## src/rtl/inst_fetch_stack.sv

```systemverilog
// Instruction fetch unit: program counter with IDLE/RUN/HALT sequencing,
// absolute/relative branches and a small hardware return-address stack.
module inst_fetch_stack #(
    parameter int unsigned T     = 10,
    parameter int unsigned DEPTH = 4,
    parameter logic [31:0] BASE1 = 32'h080,
    parameter logic [31:0] BASE2 = 32'h100,
    parameter logic [31:0] BASE3 = 32'h180
) (
    input  logic                         Clk,
    input  logic                         Reset,
    input  logic                         Start,
    input  logic [1:0]                   ProgSel,
    input  logic                         Stall,
    input  logic                         BranchAbs,
    input  logic                         BranchRelEn,
    input  logic                         ALU_flag,
    input  logic                         Call,
    input  logic                         Ret,
    input  logic                         Halt,
    input  logic [T-1:0]                 Target,
    output logic [T-1:0]                 ProgCtr,
    output logic                         Done,
    output logic                         StkOvf,
    output logic                         StkUnf,
    output logic [$clog2(DEPTH+1)-1:0]   StkDepth
);

    localparam int unsigned DW = $clog2(DEPTH + 1);
    localparam int unsigned AW = (DEPTH > 1) ? $clog2(DEPTH) : 1;

    typedef enum logic [1:0] {
        S_IDLE = 2'd0,
        S_RUN  = 2'd1,
        S_HALT = 2'd2
    } state_t;

    state_t         state;
    logic [T-1:0]   stack [DEPTH];
    logic [T-1:0]   base_c;
    logic [T-1:0]   pc_inc_c;
    logic           stk_full_c;
    logic           stk_empty_c;

    // Start address of the selected program
    always_comb begin
        base_c = '0;
        case (ProgSel)
            2'd1:    base_c = T'(BASE1);
            2'd2:    base_c = T'(BASE2);
            2'd3:    base_c = T'(BASE3);
            default: base_c = '0;
        endcase
    end

    assign pc_inc_c    = ProgCtr + T'(1);
    assign stk_full_c  = (StkDepth == DW'(DEPTH));
    assign stk_empty_c = (StkDepth == '0);

    // Sequencer, PC update and return stack; Start overrides every state
    always_ff @(posedge Clk or posedge Reset) begin
        if (Reset) begin
            state    <= S_IDLE;
            ProgCtr  <= '0;
            StkDepth <= '0;
            Done     <= 1'b0;
            StkOvf   <= 1'b0;
            StkUnf   <= 1'b0;
            for (int i = 0; i < int'(DEPTH); i++) begin
                stack[i] <= '0;
            end
        end else if (Start) begin
            state    <= S_IDLE;
            ProgCtr  <= base_c;
            StkDepth <= '0;
            Done     <= 1'b0;
            StkOvf   <= 1'b0;
            StkUnf   <= 1'b0;
        end else begin
            case (state)
                S_IDLE: begin
                    state <= S_RUN;
                end
                S_RUN: begin
                    if (Halt) begin
                        state <= S_HALT;
                        Done  <= 1'b1;
                    end else if (Stall) begin
                        state <= S_RUN;
                    end else if (Ret) begin
                        if (stk_empty_c) begin
                            ProgCtr <= pc_inc_c;
                            StkUnf  <= 1'b1;
                        end else begin
                            ProgCtr  <= stack[AW'(StkDepth - DW'(1))];
                            StkDepth <= StkDepth - DW'(1);
                        end
                    end else if (Call) begin
                        ProgCtr <= Target;
                        if (stk_full_c) begin
                            StkOvf <= 1'b1;
                        end else begin
                            stack[AW'(StkDepth)] <= pc_inc_c;
                            StkDepth             <= StkDepth + DW'(1);
                        end
                    end else if (BranchAbs) begin
                        ProgCtr <= Target;
                    end else if (BranchRelEn && ALU_flag) begin
                        // Same-width add is the sign-extended offset modulo 2^T
                        ProgCtr <= ProgCtr + Target;
                    end else begin
                        ProgCtr <= pc_inc_c;
                    end
                end
                S_HALT: begin
                    state <= S_HALT;
                end
                default: begin
                    state <= S_IDLE;
                    Done  <= 1'b0;
                end
            endcase
        end
    end

endmodule

```

## config.mk

```make
export PLATFORM = asap7
export DESIGN_NAME = inst_fetch_stack
export DESIGN_NICKNAME = d
export VERILOG_FILES = /design/src/rtl/inst_fetch_stack.sv
export SDC_FILE = /design/constraint.sdc
export NUM_CORES = 1
export LEC_CHECK = 0
export BUFFER_PORTS_ARGS = -buffer_cell BUFx2_ASAP7_75t_R
export CORE_MARGIN = 1.5
export CORE_UTILIZATION = 57
export CORNER = WC
export CTS_CLUSTER_DIAMETER = 40
export DETAILED_ROUTE_END_ITERATION = 12
export GPL_TIMING_DRIVEN = 0
export PLACE_DENSITY = 0.88
export SLEW_MARGIN = 20
export SYNTH_ARGS = -nofsm -noshare
export SYNTH_HDL_FRONTEND = slang
export SYNTH_SLANG_ARGS = --single-unit
```

## constraint.sdc

```tcl
# times in ps, capacitances in fF
create_clock -name Clk -period 600 [get_ports Clk]
set_input_delay 30 -clock Clk [delete_from_list [all_inputs] [get_ports Clk]]
set_output_delay 30 -clock Clk [all_outputs]
set_load 0.5 [all_outputs]
```

==> summary.txt, run 1 <==
Global route
  • Grt M2 use: 20.5%
  • M4 Use GR: 2.07%
  • Gr usage total: 8.87%
  • Vias in the first global route: 4173
  • M3 Usage GRT: 18.6%
  • Largest net degree at the start of global routing: 26
  • Total grt overflow: 0
  • Gr busiest metal: M2
  • First-pass GRT wire length: 2.05 mm

Flow run
  • Max Cap Viol: 0

Layout
  • Multi-input gate area: 32.9 sq um
  • Register area: 22.0 sq um
  • Filler cells: 509
  • Area delta synth->final: 17.6%
  • Layout cell share with drive strength beyond 1: 43.1%
  • Layout net count: 580
  • Number of antenna diodes: 0

Drt
  • DRT Pass-1 Iters: 6
  • Routed Wire Length: 1.27 mm
  • Initial DRC Count: 137
  • Drt wl/cell: 1.99 um
  • Via count: 4532
  • DRC errors left: 0
  • Via density per instance: 7.13
  • Post-route ant nets: 0

Logic synthesis
  • Post-synthesis simple-gate area fraction: 21.3%
  • XOR/XNOR share of the synthesized area: 6.56%
  • Main synth FF type: DFFASRHQNx1
  • Post-synth top area share: 37.3%
  • Largest family of logic cells by synthesized area: compound AO/OA/AOI/OAI gates
  • Post-synth ARST share: 100%
  • Compound-Gate Fraction of Synth Area: 26.7%
  • Post-synthesis sequential area ratio: 37.3%
  • Top cells by area, synth: DFFASRHQNx1 (37%), NAND2x1 (8.6%), OA21x2 (7.6%)
  • Mapped Cells: 438
  • Synthesized cell area: 58.9 sq um
  • Adder-Cell Fraction of Synth Area: 1.24%
  • Syn Area/Cell: 0.135 sq um
  • Most instantiated cells after synthesis: DFFASRHQNx1 (58), NAND2x1 (58), OA21x2 (44)
  • YS warnings: 1
  • #FFs+latches synth: 58
  • Yosys cell types: 36
  • Area leader, netlist: DFFASRHQNx1

Floorplanning
  • Die height: 13.2 um
  • Die X: 13.2 um
  • Area of the core: 101 sq um
  • Initial core utilization: 58.1%
  • Die area: 173 sq um
  • Site Rows: 37
  • Ports: 38

Critical path
  • Crit-path max FO: 8
  • Critical Path End Type: flip-flop
  • Kind of critical path: flip-flop to flip-flop
  • WP data arrival: 691 ps
  • Critical path, cell by cell: BUFx6f > BUFx6f > OR5x2 > OR4x1 > OR2x2 > XNOR2x1 > AO221x1 > AO21x1 > OA211x2 > BUFx6f
  • Critical Path RT: 695 ps
  • Crit start category: flip-flop
  • Most used cell, CP: BUFx6f
  • Reg2Reg Launch Point: ProgCtr[0]$_DFFE_PP0P_
  • Crit path largest cell delay: 102 ps
  • Worst R2R Path Depth: 10
  • Slowest CP cell: DFFASRHQNx1
  • R2R setup slack: 4 ps
  • RR Endpoint: ProgCtr[9]$_DFFE_PP0P_

STA
  • Unrepaired setup endpoints after global routing: true
  • Max-slew violations: 0
  • Setup_tns: 0 ps
  • Final Skew: 10.0 ps
  • Setup Viol. Count Final: 0
  • Final Hold Vio Count: 0
  • Tightest Pin Transition: 119 ps
  • Final Critical Period: 596 ps
  • Rel. slew slack: 62.7%
  • Fin crit share: 99.3%
  • FMAX: 1.68 GHz

Power
  • VDD IR-drop max: 2.25 mV
  • LEAKAGE: 690 nW
  • Power consumption: 368 uW
  • Pwr Density: 5310 mW/mm^2

Clock network
  • Clock tree buffer depth: 2
  • CTS buffer count: 9
  • # clock sinks: 58
  • Clock Latency Late Sink: 98 ps
  • Clock transition at the registers of the reported paths: 55 ps
  • CTS Root Cell: BUFx2
  • H-tree depth: 3
  • TritonCTS clock tree: built

Placement
  • GP Congestion: 0.551
  • Post-DP HPWL: 978 um
  • I/O Buffers: 35

Run status
  • Outcome: completed

Hold path
  • Worst min path class: primary input to async pin
cells in the final DEF (no fill, tap or decap), drive strengths merged, types with 2 or more instances in the layout:
| master | synthesis | layout |
|---|---|---|
| AO22 | 3 | 3 |
| XOR2 | 6 | 6 |
| OR3 | 15 | 15 |
| AND2 | 27 | 27 |
| AOI21 | 5 | 5 |
| OR4 | 3 | 3 |
| NOR2 | 12 | 12 |
| AND3 | 8 | 8 |
| DFFASRHQN | 58 | 58 |
| NAND2 | 58 | 58 |
| TIEHI | 1 | 58 |
| OA211 | 25 | 25 |
| MAJ | 4 | 4 |
| XNOR2 | 18 | 18 |
| AND4 | 2 | 2 |
| INV | 42 | 48 |
| OAI21 | 6 | 6 |
| BUF | 28 | 88 |
| AO221 | 12 | 12 |
| AO211 | 2 | 2 |
| OR5 | 2 | 2 |
| OA21 | 44 | 44 |
| AO222 | 4 | 4 |
| OR2 | 13 | 13 |
| AO21 | 33 | 33 |
metal layers:
metal / wire (um) / vias to the layer above / share of wire, %
M1: - / 1678 / -
M2: 436 / 2482 / 34
M3: 653 / 334 / 52
M4: 151 / 38 / 12
M5: 26 / 0 / 2.1
M6: 0 / 0 / 0
M7: 0 / - / 0
how the worst max path moves through the flow:
stage	start	end	slack (ps)	cells past startpoint
floorplan	ProgCtr[0]$_DFFE_PP0P_	ProgCtr[8]$_DFFE_PP0P_	37	12
detailed placement	ProgCtr[0]$_DFFE_PP0P_	ProgCtr[8]$_DFFE_PP0P_	17	12
finish	ProgCtr[0]$_DFFE_PP0P_	ProgCtr[9]$_DFFE_PP0P_	4	10
CTS	ProgCtr[0]$_DFFE_PP0P_	ProgCtr[8]$_DFFE_PP0P_	5	12
global placement	ProgCtr[0]$_DFFE_PP0P_	ProgCtr[8]$_DFFE_PP0P_	16	12
global route	ProgCtr[0]$_DFFE_PP0P_	ProgCtr[9]$_DFFE_PP0P_	-2	10
kinds of logic (layout without fill, tap and decap cells):
logic type / Yosys count / in the layout
and+or+nand+nor: 141 / 141
AOI/OAI and AO/OA: 139 / 139
buffers and inverters: 70 / 137
DFF: 58 / 58
xor gates and xnor gates: 24 / 24
adders and majority gates: 5 / 5
other: 1 / 58
layout make-up:
| class | count | share of cell area, % |
|---|---|---|
| Clock inverter | 7 | 1.22 |
| Inverter | 42 | 2.74 |
| Clock buffer | 9 | 0.947 |
| Tie cell | 58 | 3.66 |
| Sequential cell | 58 | 31.7 |
| Tap cell | 74 | 3.11 |
| Timing Repair Buffer | 51 | 6.02 |
| Buffer | 28 | 3.16 |
| Multi-Input combinational cell | 309 | 47.4 |
per-stage QoR:
stage | hold WS (ps) | area, sq um | cells | util [%] | setup slack [ps]
after floorplan | 39.7 | 61.4 | 495 | - | 37.2
after global placement | 73.7 | 66.1 | 604 | 65.2 | 16.0
after detailed placement | 53.1 | 66.7 | 606 | 65.8 | 16.8
after CTS | 7.33 | 69.1 | 635 | 68.2 | 4.80
after global routing | 4.00 | 69.3 | 636 | 68.3 | -1.87
final | 8.03 | 69.3 | 636 | 68.3 | 3.97
report_power, final:
part | internal (mW) | leakage [nW] | total (mW) | switching [mW]
clock network | 0.0174 | 18.9 | 0.0564 | 0.0390
logic | 0.0984 | 518 | 0.185 | 0.0865
registers | 0.109 | 153 | 0.127 | 0.0172
state kept, by name (all words and copies together), names as in the netlist:
signal    cells
stack        40
ProgCtr      10
StkDepth      3
state         2
Done          1
StkOvf        1
StkUnf        1
worst max-delay path, delay by kind of cell (launching register included):
family | cells | cell delay [ps]
and+or+nand+nor | 3 | 203
AOI/OAI and AO/OA | 3 | 145
DFF | 1 | 102
buffers and inverters | 3 | 94
xor gates and xnor gates | 1 | 48
repair_timing:
action | CTS | global route
resized for setup | 0 | 1
hold buffers | 13 | 0
setup endpoints to repair | 0 | 1
hold endpoints to repair | 39 | 0
setup buffers | 0 | 1
(Power assumes the default switching activity.)
==> run 2: changes to the inputs <==
--- a/config.mk
+++ b/config.mk
@@ -13,6 +13,7 @@
 export DETAILED_ROUTE_END_ITERATION = 12
 export GPL_TIMING_DRIVEN = 0
 export PLACE_DENSITY = 0.88
+export RECOVER_POWER = 50
 export SLEW_MARGIN = 20
 export SYNTH_ARGS = -nofsm -noshare
 export SYNTH_HDL_FRONTEND = slang
==> run 2 against run 1 <==
Net effect: final area shrank 0.59%; critical path depth is the same; non-clock buffer count is the same; total power shrank 0.18%; worst hold slack gained 0.50 ps; sequential cell count is the same; combinational power is essentially flat; clock skew shrank 0.18 ps; final cell count is the same; critical path type unchanged; core utilization shrank 0.40 points.
==> summary.txt, run 2 (synthesis gave the netlist of run 1 again) <==
Clock network
  • CTS Root Cell: BUFx2
  • # clock sinks: 58
  • Clock tree buffer depth: 2
  • Clock transition at the registers of the reported paths: 55 ps
  • CTS buffer count: 9
  • Clock Latency Late Sink: 98 ps
  • H-tree depth: 3
  • TritonCTS clock tree: built

Drt
  • Wire length on M4: 162 um
  • M2 Wirelength: 425 um
  • DRT Pass-1 Iters: 7
  • DRC errors left: 0
  • Wire length on M3: 653 um
  • Post-route ant nets: 0
  • Routed Wire Length: 1.27 mm
  • Drt wl/cell: 2.00 um
  • Initial DRC Count: 158
  • Via count: 4563
  • Via density per instance: 7.17

STA
  • Max-slew violations: 0
  • Final Hold Vio Count: 0
  • Unrepaired setup endpoints after global routing: true
  • Setup Viol. Count Final: 0
  • Setup_tns: 0 ps
  • Tightest Pin Transition: 165 ps
  • Final Skew: 9.83 ps
  • Rel. slew slack: 48.3%
  • Final Critical Period: 595 ps
  • Fin crit share: 99.2%
  • Setup slack after layout: 4.73 ps
  • FMAX: 1.68 GHz

Placement
  • GP Congestion: 0.551
  • Post-DP HPWL: 978 um
  • Placed instance count: 606
  • DP Worst Slack: 16.8 ps
  • I/O Buffers: 35

Layout
  • Register area: 22.0 sq um
  • Multi-input gate area: 32.9 sq um
  • Most frequent cells in the layout: BUFx2 (85), DFFASRHQNx1 (58), TIEHIx1 (58), NAND2x1 (58), OA21x2 (44)
  • Register with the most flip-flops: stack
  • Largest regs: stack (40), ProgCtr (10), StkDepth (3)
  • Number of antenna diodes: 0
  • Layout cell share with drive strength beyond 1: 42.9%
  • Final cell count without fillers: 636
  • Area delta synth->final: 16.9%
  • Layout net count: 580
  • Commonest non-fill, non-tap cell in the layout: BUFx2
  • Largest register FFs: 40
  • Post-Route Utilization: 67.9%
  • Filler cells: 510

Hold path
  • Worst min path class: primary input to flip-flop

Global route
  • First-pass GRT wire length: 2.05 mm
  • Largest net degree at the start of global routing: 26
  • Vias in the first global route: 4173
  • Total grt overflow: 0
  • Gr usage total: 8.87%

Critical path
  • Crit path from: ProgCtr[0]$_DFFE_PP0P_
  • Reg2Reg Launch Point: ProgCtr[0]$_DFFE_PP0P_
  • WP data arrival: 691 ps
  • Critical Path RT: 695 ps
  • Worst R2R Path Depth: 10
  • Kind of critical path: flip-flop to flip-flop
  • Crit start category: flip-flop
  • RR Endpoint: ProgCtr[9]$_DFFE_PP0P_
  • Critical Path End Type: flip-flop
  • Crit-path max FO: 8
  • Destination of the critical timing path: ProgCtr[9]$_DFFE_PP0P_
  • R2R setup slack: 5 ps

Floorplanning
  • Site Rows: 37
  • Area of the core: 101 sq um
  • Initial core utilization: 58.1%
  • Die height: 13.2 um
  • Die X: 13.2 um
  • Ports: 38
  • Die area: 173 sq um

Power
  • Power consumption: 368 uW
  • VDD IR-drop max: 2.25 mV
  • Pwr Density: 5340 mW/mm^2
  • LEAKAGE: 680 nW

Run status
  • Outcome: completed

Flow run
  • Max Cap Viol: 0
## run 2: cell count changes in the layout (fill, tap and decap cells not counted)
| cell | change |
|---|---|
| BUFx2 | +2 |
| INVx1 | +1 |
| INVx3 | -1 |
| BUFx12f | -2 |
## run 2: per-layer routing
metal / global-route usage, % / vias to the layer above / share of wire, %
M5: 1.76 / 0 / 2.1
M2: 20.5 / 2491 / 33
M1: - / 1679 / -
M6: 0 / 0 / 0
M3: 18.6 / 354 / 51
M7: 0 / - / 0
M4: 2.07 / 39 / 13
## run 2: worst min-delay path by stage
stage / start / endpoint / slack, ps / depth (start not counted)
final: Stall / StkUnf$_DFFE_PP0P_ / 9 / 4
after global routing: Stall / StkUnf$_DFFE_PP0P_ / 6 / 4
after CTS: Stall / StkUnf$_DFFE_PP0P_ / 7 / 4
after detailed placement: Reset / stack[30]$_DFFE_PP0P_ / 53 / 2
after global placement: Start / StkOvf$_DFFE_PP0P_ / 74 / 2
after floorplan: Target[3] / ProgCtr[3]$_DFFE_PP0P_ / 40 / 2
## run 2: worst max-delay path: stages (launching register included)
cell and delay (ps):
DFFASRHQNx1 103, BUFx6f 36, BUFx6f 30, OR5x2 88
OR4x1 71, OR2x2 43, XNOR2x1 48, AO221x1 58
AO21x1 34, OA211x2 54, BUFx6f 27
## run 2: timing repair
action	CTS	global route
gates resized for setup	0	1
setup endpoints to repair	0	1
hold buffers	13	0
setup buffers	0	1
hold endpoints to repair	39	0
## run 2: layout make-up
type,count,area share (%)
well taps,74,3.13
clock inverters,7,1.23
plain buffers,28,3.17
flip-flops and latches,58,31.9
clock buffers,9,0.952
tie cells,58,3.68
multi-input cells,309,47.7
inverters,42,2.71
repair buffers,51,5.50
## run 2: metrics by stage
stage / area, sq um / hold WS, ps
floorplan: 61.4 / 39.7
global placement: 66.1 / 73.7
detailed placement: 66.7 / 53.1
CTS: 69.1 / 7.33
global route: 68.9 / 5.61
finish: 68.9 / 8.52
## run 2: power by group
part           switching, mW  internal, mW  total (mW)
logic                 0.0862        0.0978       0.185
registers             0.0172         0.109       0.127
clock network         0.0391        0.0173      0.0565
==> run 3: changes to the inputs <==
--- a/config.mk
+++ b/config.mk
@@ -6,6 +6,7 @@
 export NUM_CORES = 1
 export LEC_CHECK = 0
 export BUFFER_PORTS_ARGS = -buffer_cell BUFx2_ASAP7_75t_R
+export CORE_ASPECT_RATIO = 1.1
 export CORE_MARGIN = 1.5
 export CORE_UTILIZATION = 57
 export CORNER = WC
==> run 3 against run 2 <==
Net effect: die area hardly changed; wire length hardly changed; clock skew is 1.3 ps lower; register-to-register slack better by 9.6 ps; sequential power hardly changed; critical path depth stayed put; clock-buffer cell count is 5 higher; global-route usage is 0.089 points higher; final area is 0.42% higher; combinational power hardly changed; largest cell class unchanged.
==> summary.txt, run 3 (synthesis gave the netlist of run 1 again) <==
Run status
  • Outcome: completed

Clock network
  • H-tree depth: 3
  • CTS Root Cell: BUFx2
  • Clock transition at the registers of the reported paths: 44 ps
  • # clock sinks: 58
  • Clock Latency Late Sink: 95 ps
  • CTS buffer count: 9
  • Clock tree buffer depth: 2
  • TritonCTS clock tree: built

Layout
  • Post-Route Utilization: 68.0%
  • Largest regs: stack (40), ProgCtr (10), StkDepth (3)
  • Largest register FFs: 40
  • Register with the most flip-flops: stack
  • Area delta synth->final: 17.4%
  • Layout net count: 582
  • Most frequent cells in the layout: BUFx2 (88), DFFASRHQNx1 (58), TIEHIx1 (58), NAND2x1 (58), OA21x2 (44)
  • Layout cell share with drive strength beyond 1: 43.0%
  • Design area: 69.2 sq um
  • Commonest non-fill, non-tap cell in the layout: BUFx2
  • Final cell count without fillers: 641
  • Number of antenna diodes: 0

STA
  • Setup_tns: 0 ps
  • Fin crit share: 97.6%
  • Tightest Pin Transition: 161 ps
  • Setup Viol. Count Final: 0
  • Unrepaired setup endpoints after global routing: false
  • Rel. slew slack: 49.6%
  • Final Skew: 8.50 ps
  • FMAX: 1.71 GHz
  • Max-slew violations: 0
  • Final Critical Period: 586 ps
  • Final Hold Vio Count: 0

Global route
  • Total grt overflow: 0
  • Gr usage total: 8.95%
  • First-pass GRT wire length: 2.02 mm
  • Largest net degree at the start of global routing: 25
  • Vias in the first global route: 4100

Drt
  • Via density per instance: 7.07
  • Routed Wire Length: 1.27 mm
  • Post-route ant nets: 0
  • Drt wl/cell: 1.98 um
  • Initial DRC Count: 132
  • DRT Pass-1 Iters: 4
  • Via count: 4532
  • DRC errors left: 0

Power
  • Seq pwr share: 33.8%
  • Total net switching power: 134 uW
  • LEAKAGE: 686 nW
  • Clock Power Share: 17.0%
  • Power consumption: 373 uW
  • Logic pwr share: 49.2%
  • Pwr Density: 5400 mW/mm^2
  • Pint: 239 uW
  • Switching share of power: 35.8%
  • VDD IR-drop max: 1.99 mV

Critical path
  • Kind of critical path: flip-flop to flip-flop
  • Crit-path max FO: 6
  • WP data arrival: 655 ps
  • Critical Path RT: 669 ps
  • Crit start category: flip-flop
  • Critical Path End Type: flip-flop

Floorplanning
  • Initial core utilization: 57.9%
  • Die height: 13.7 um
  • Die area: 173 sq um
  • Ports: 38
  • Site Rows: 39
  • Area of the core: 102 sq um
  • Die X: 12.7 um

Placement
  • GP Congestion: 0.546
  • I/O Buffers: 35
  • Post-DP HPWL: 979 um
  • Placed instance area: 66.8 sq um
  • Placed instance count: 610

Flow run
  • Max Cap Viol: 0

Hold path
  • Worst min path class: primary input to flip-flop
==> run 3: cell count changes in the layout (fill, tap and decap cells not counted) <==
cell,change
BUFx8,+3
BUFx10,+1
BUFx2,+3
CKINVDCx5p33,-1
INVx3,-2
INVx5,-3
==> run 3: worst max-delay path: stages, from the launching register on <==
cell and delay, ps:
DFFASRHQNx1 100, BUFx6f 36, BUFx6f 25, OR5x2 86, OR4x1 71, OR2x2 43
XNOR2x1 42, AO221x1 65, AO21x1 26, OA211x2 40, BUFx6f 23
==> run 3: worst paths after layout <==
check,from,to,slack [ps],cells after the start
max,ProgCtr[0]$_DFFE_PP0P_,ProgCtr[9]$_DFFE_PP0P_,14,10
min,Ret,ProgCtr[3]$_DFFE_PP0P_,8,3
max reg2reg,ProgCtr[0]$_DFFE_PP0P_,ProgCtr[9]$_DFFE_PP0P_,14,10
min reg2reg,StkUnf$_DFFE_PP0P_,StkUnf$_DFFE_PP0P_,85,1
max in group asynchronous,Reset,stack[8]$_DFFE_PP0P_,489,5
min in group asynchronous,Reset,stack[31]$_DFFE_PP0P_,30,5
==> run 3: layout make-up <==
type,instances,area [sq um]
multi-input combinational,309,32.9
fill,516,32.6
sequential,58,22.0
timing repair buffer,53,3.94
tie,58,2.54
tap,78,2.27
buffer,28,2.19
inverter,42,1.87
clock buffer,14,1.46
clock inverter,1,0.0729
==> run 3: power groups by stage <==
| stage | clock network [mW] | logic [mW] | registers [mW] |
|---|---|---|---|
| detailed placement | 0 | 0.180 | 0.129 |
| CTS | 0.0634 | 0.183 | 0.126 |
| global route | 0.0670 | 0.192 | 0.128 |
| finish | 0.0633 | 0.184 | 0.126 |
| global placement | 0 | 0.176 | 0.128 |
| floorplan | 0 | 0.154 | 0.127 |
==> run 3: routing by layer <==
layer	wire, um	track usage (%)	vias up
M7	0	0	-
M4	125	2.19	29
M1	-	-	1681
M6	0	0	0
M5	30	2.24	0
M2	428	19.0	2499
M3	683	19.9	323
==> run 3: what timing repair did <==
| item | 4_1_cts | 5_1_grt |
|---|---|---|
| hold buffers | 10 | 2 |
| setup endpoints to repair | 1 | 1 |
| setup buffers | 1 | 3 |
| hold endpoints to repair | 64 | 2 |
| pin swaps | 1 | 1 |
| gates resized for setup | 0 | 1 |
==> run 3: per-stage QoR <==
| stage | setup slack, ps | hold slack [ps] |
|---|---|---|
| 6_report | 14.4 | 8.34 |
| 5_1_grt | 2.12 | 2.63 |
| 4_1_cts | 4.44 | 0.531 |
| 3_5_place_dp | 5.83 | 53.0 |
| 3_3_place_gp | 12.2 | 74.8 |
| 2_1_floorplan | 37.2 | 39.7 |
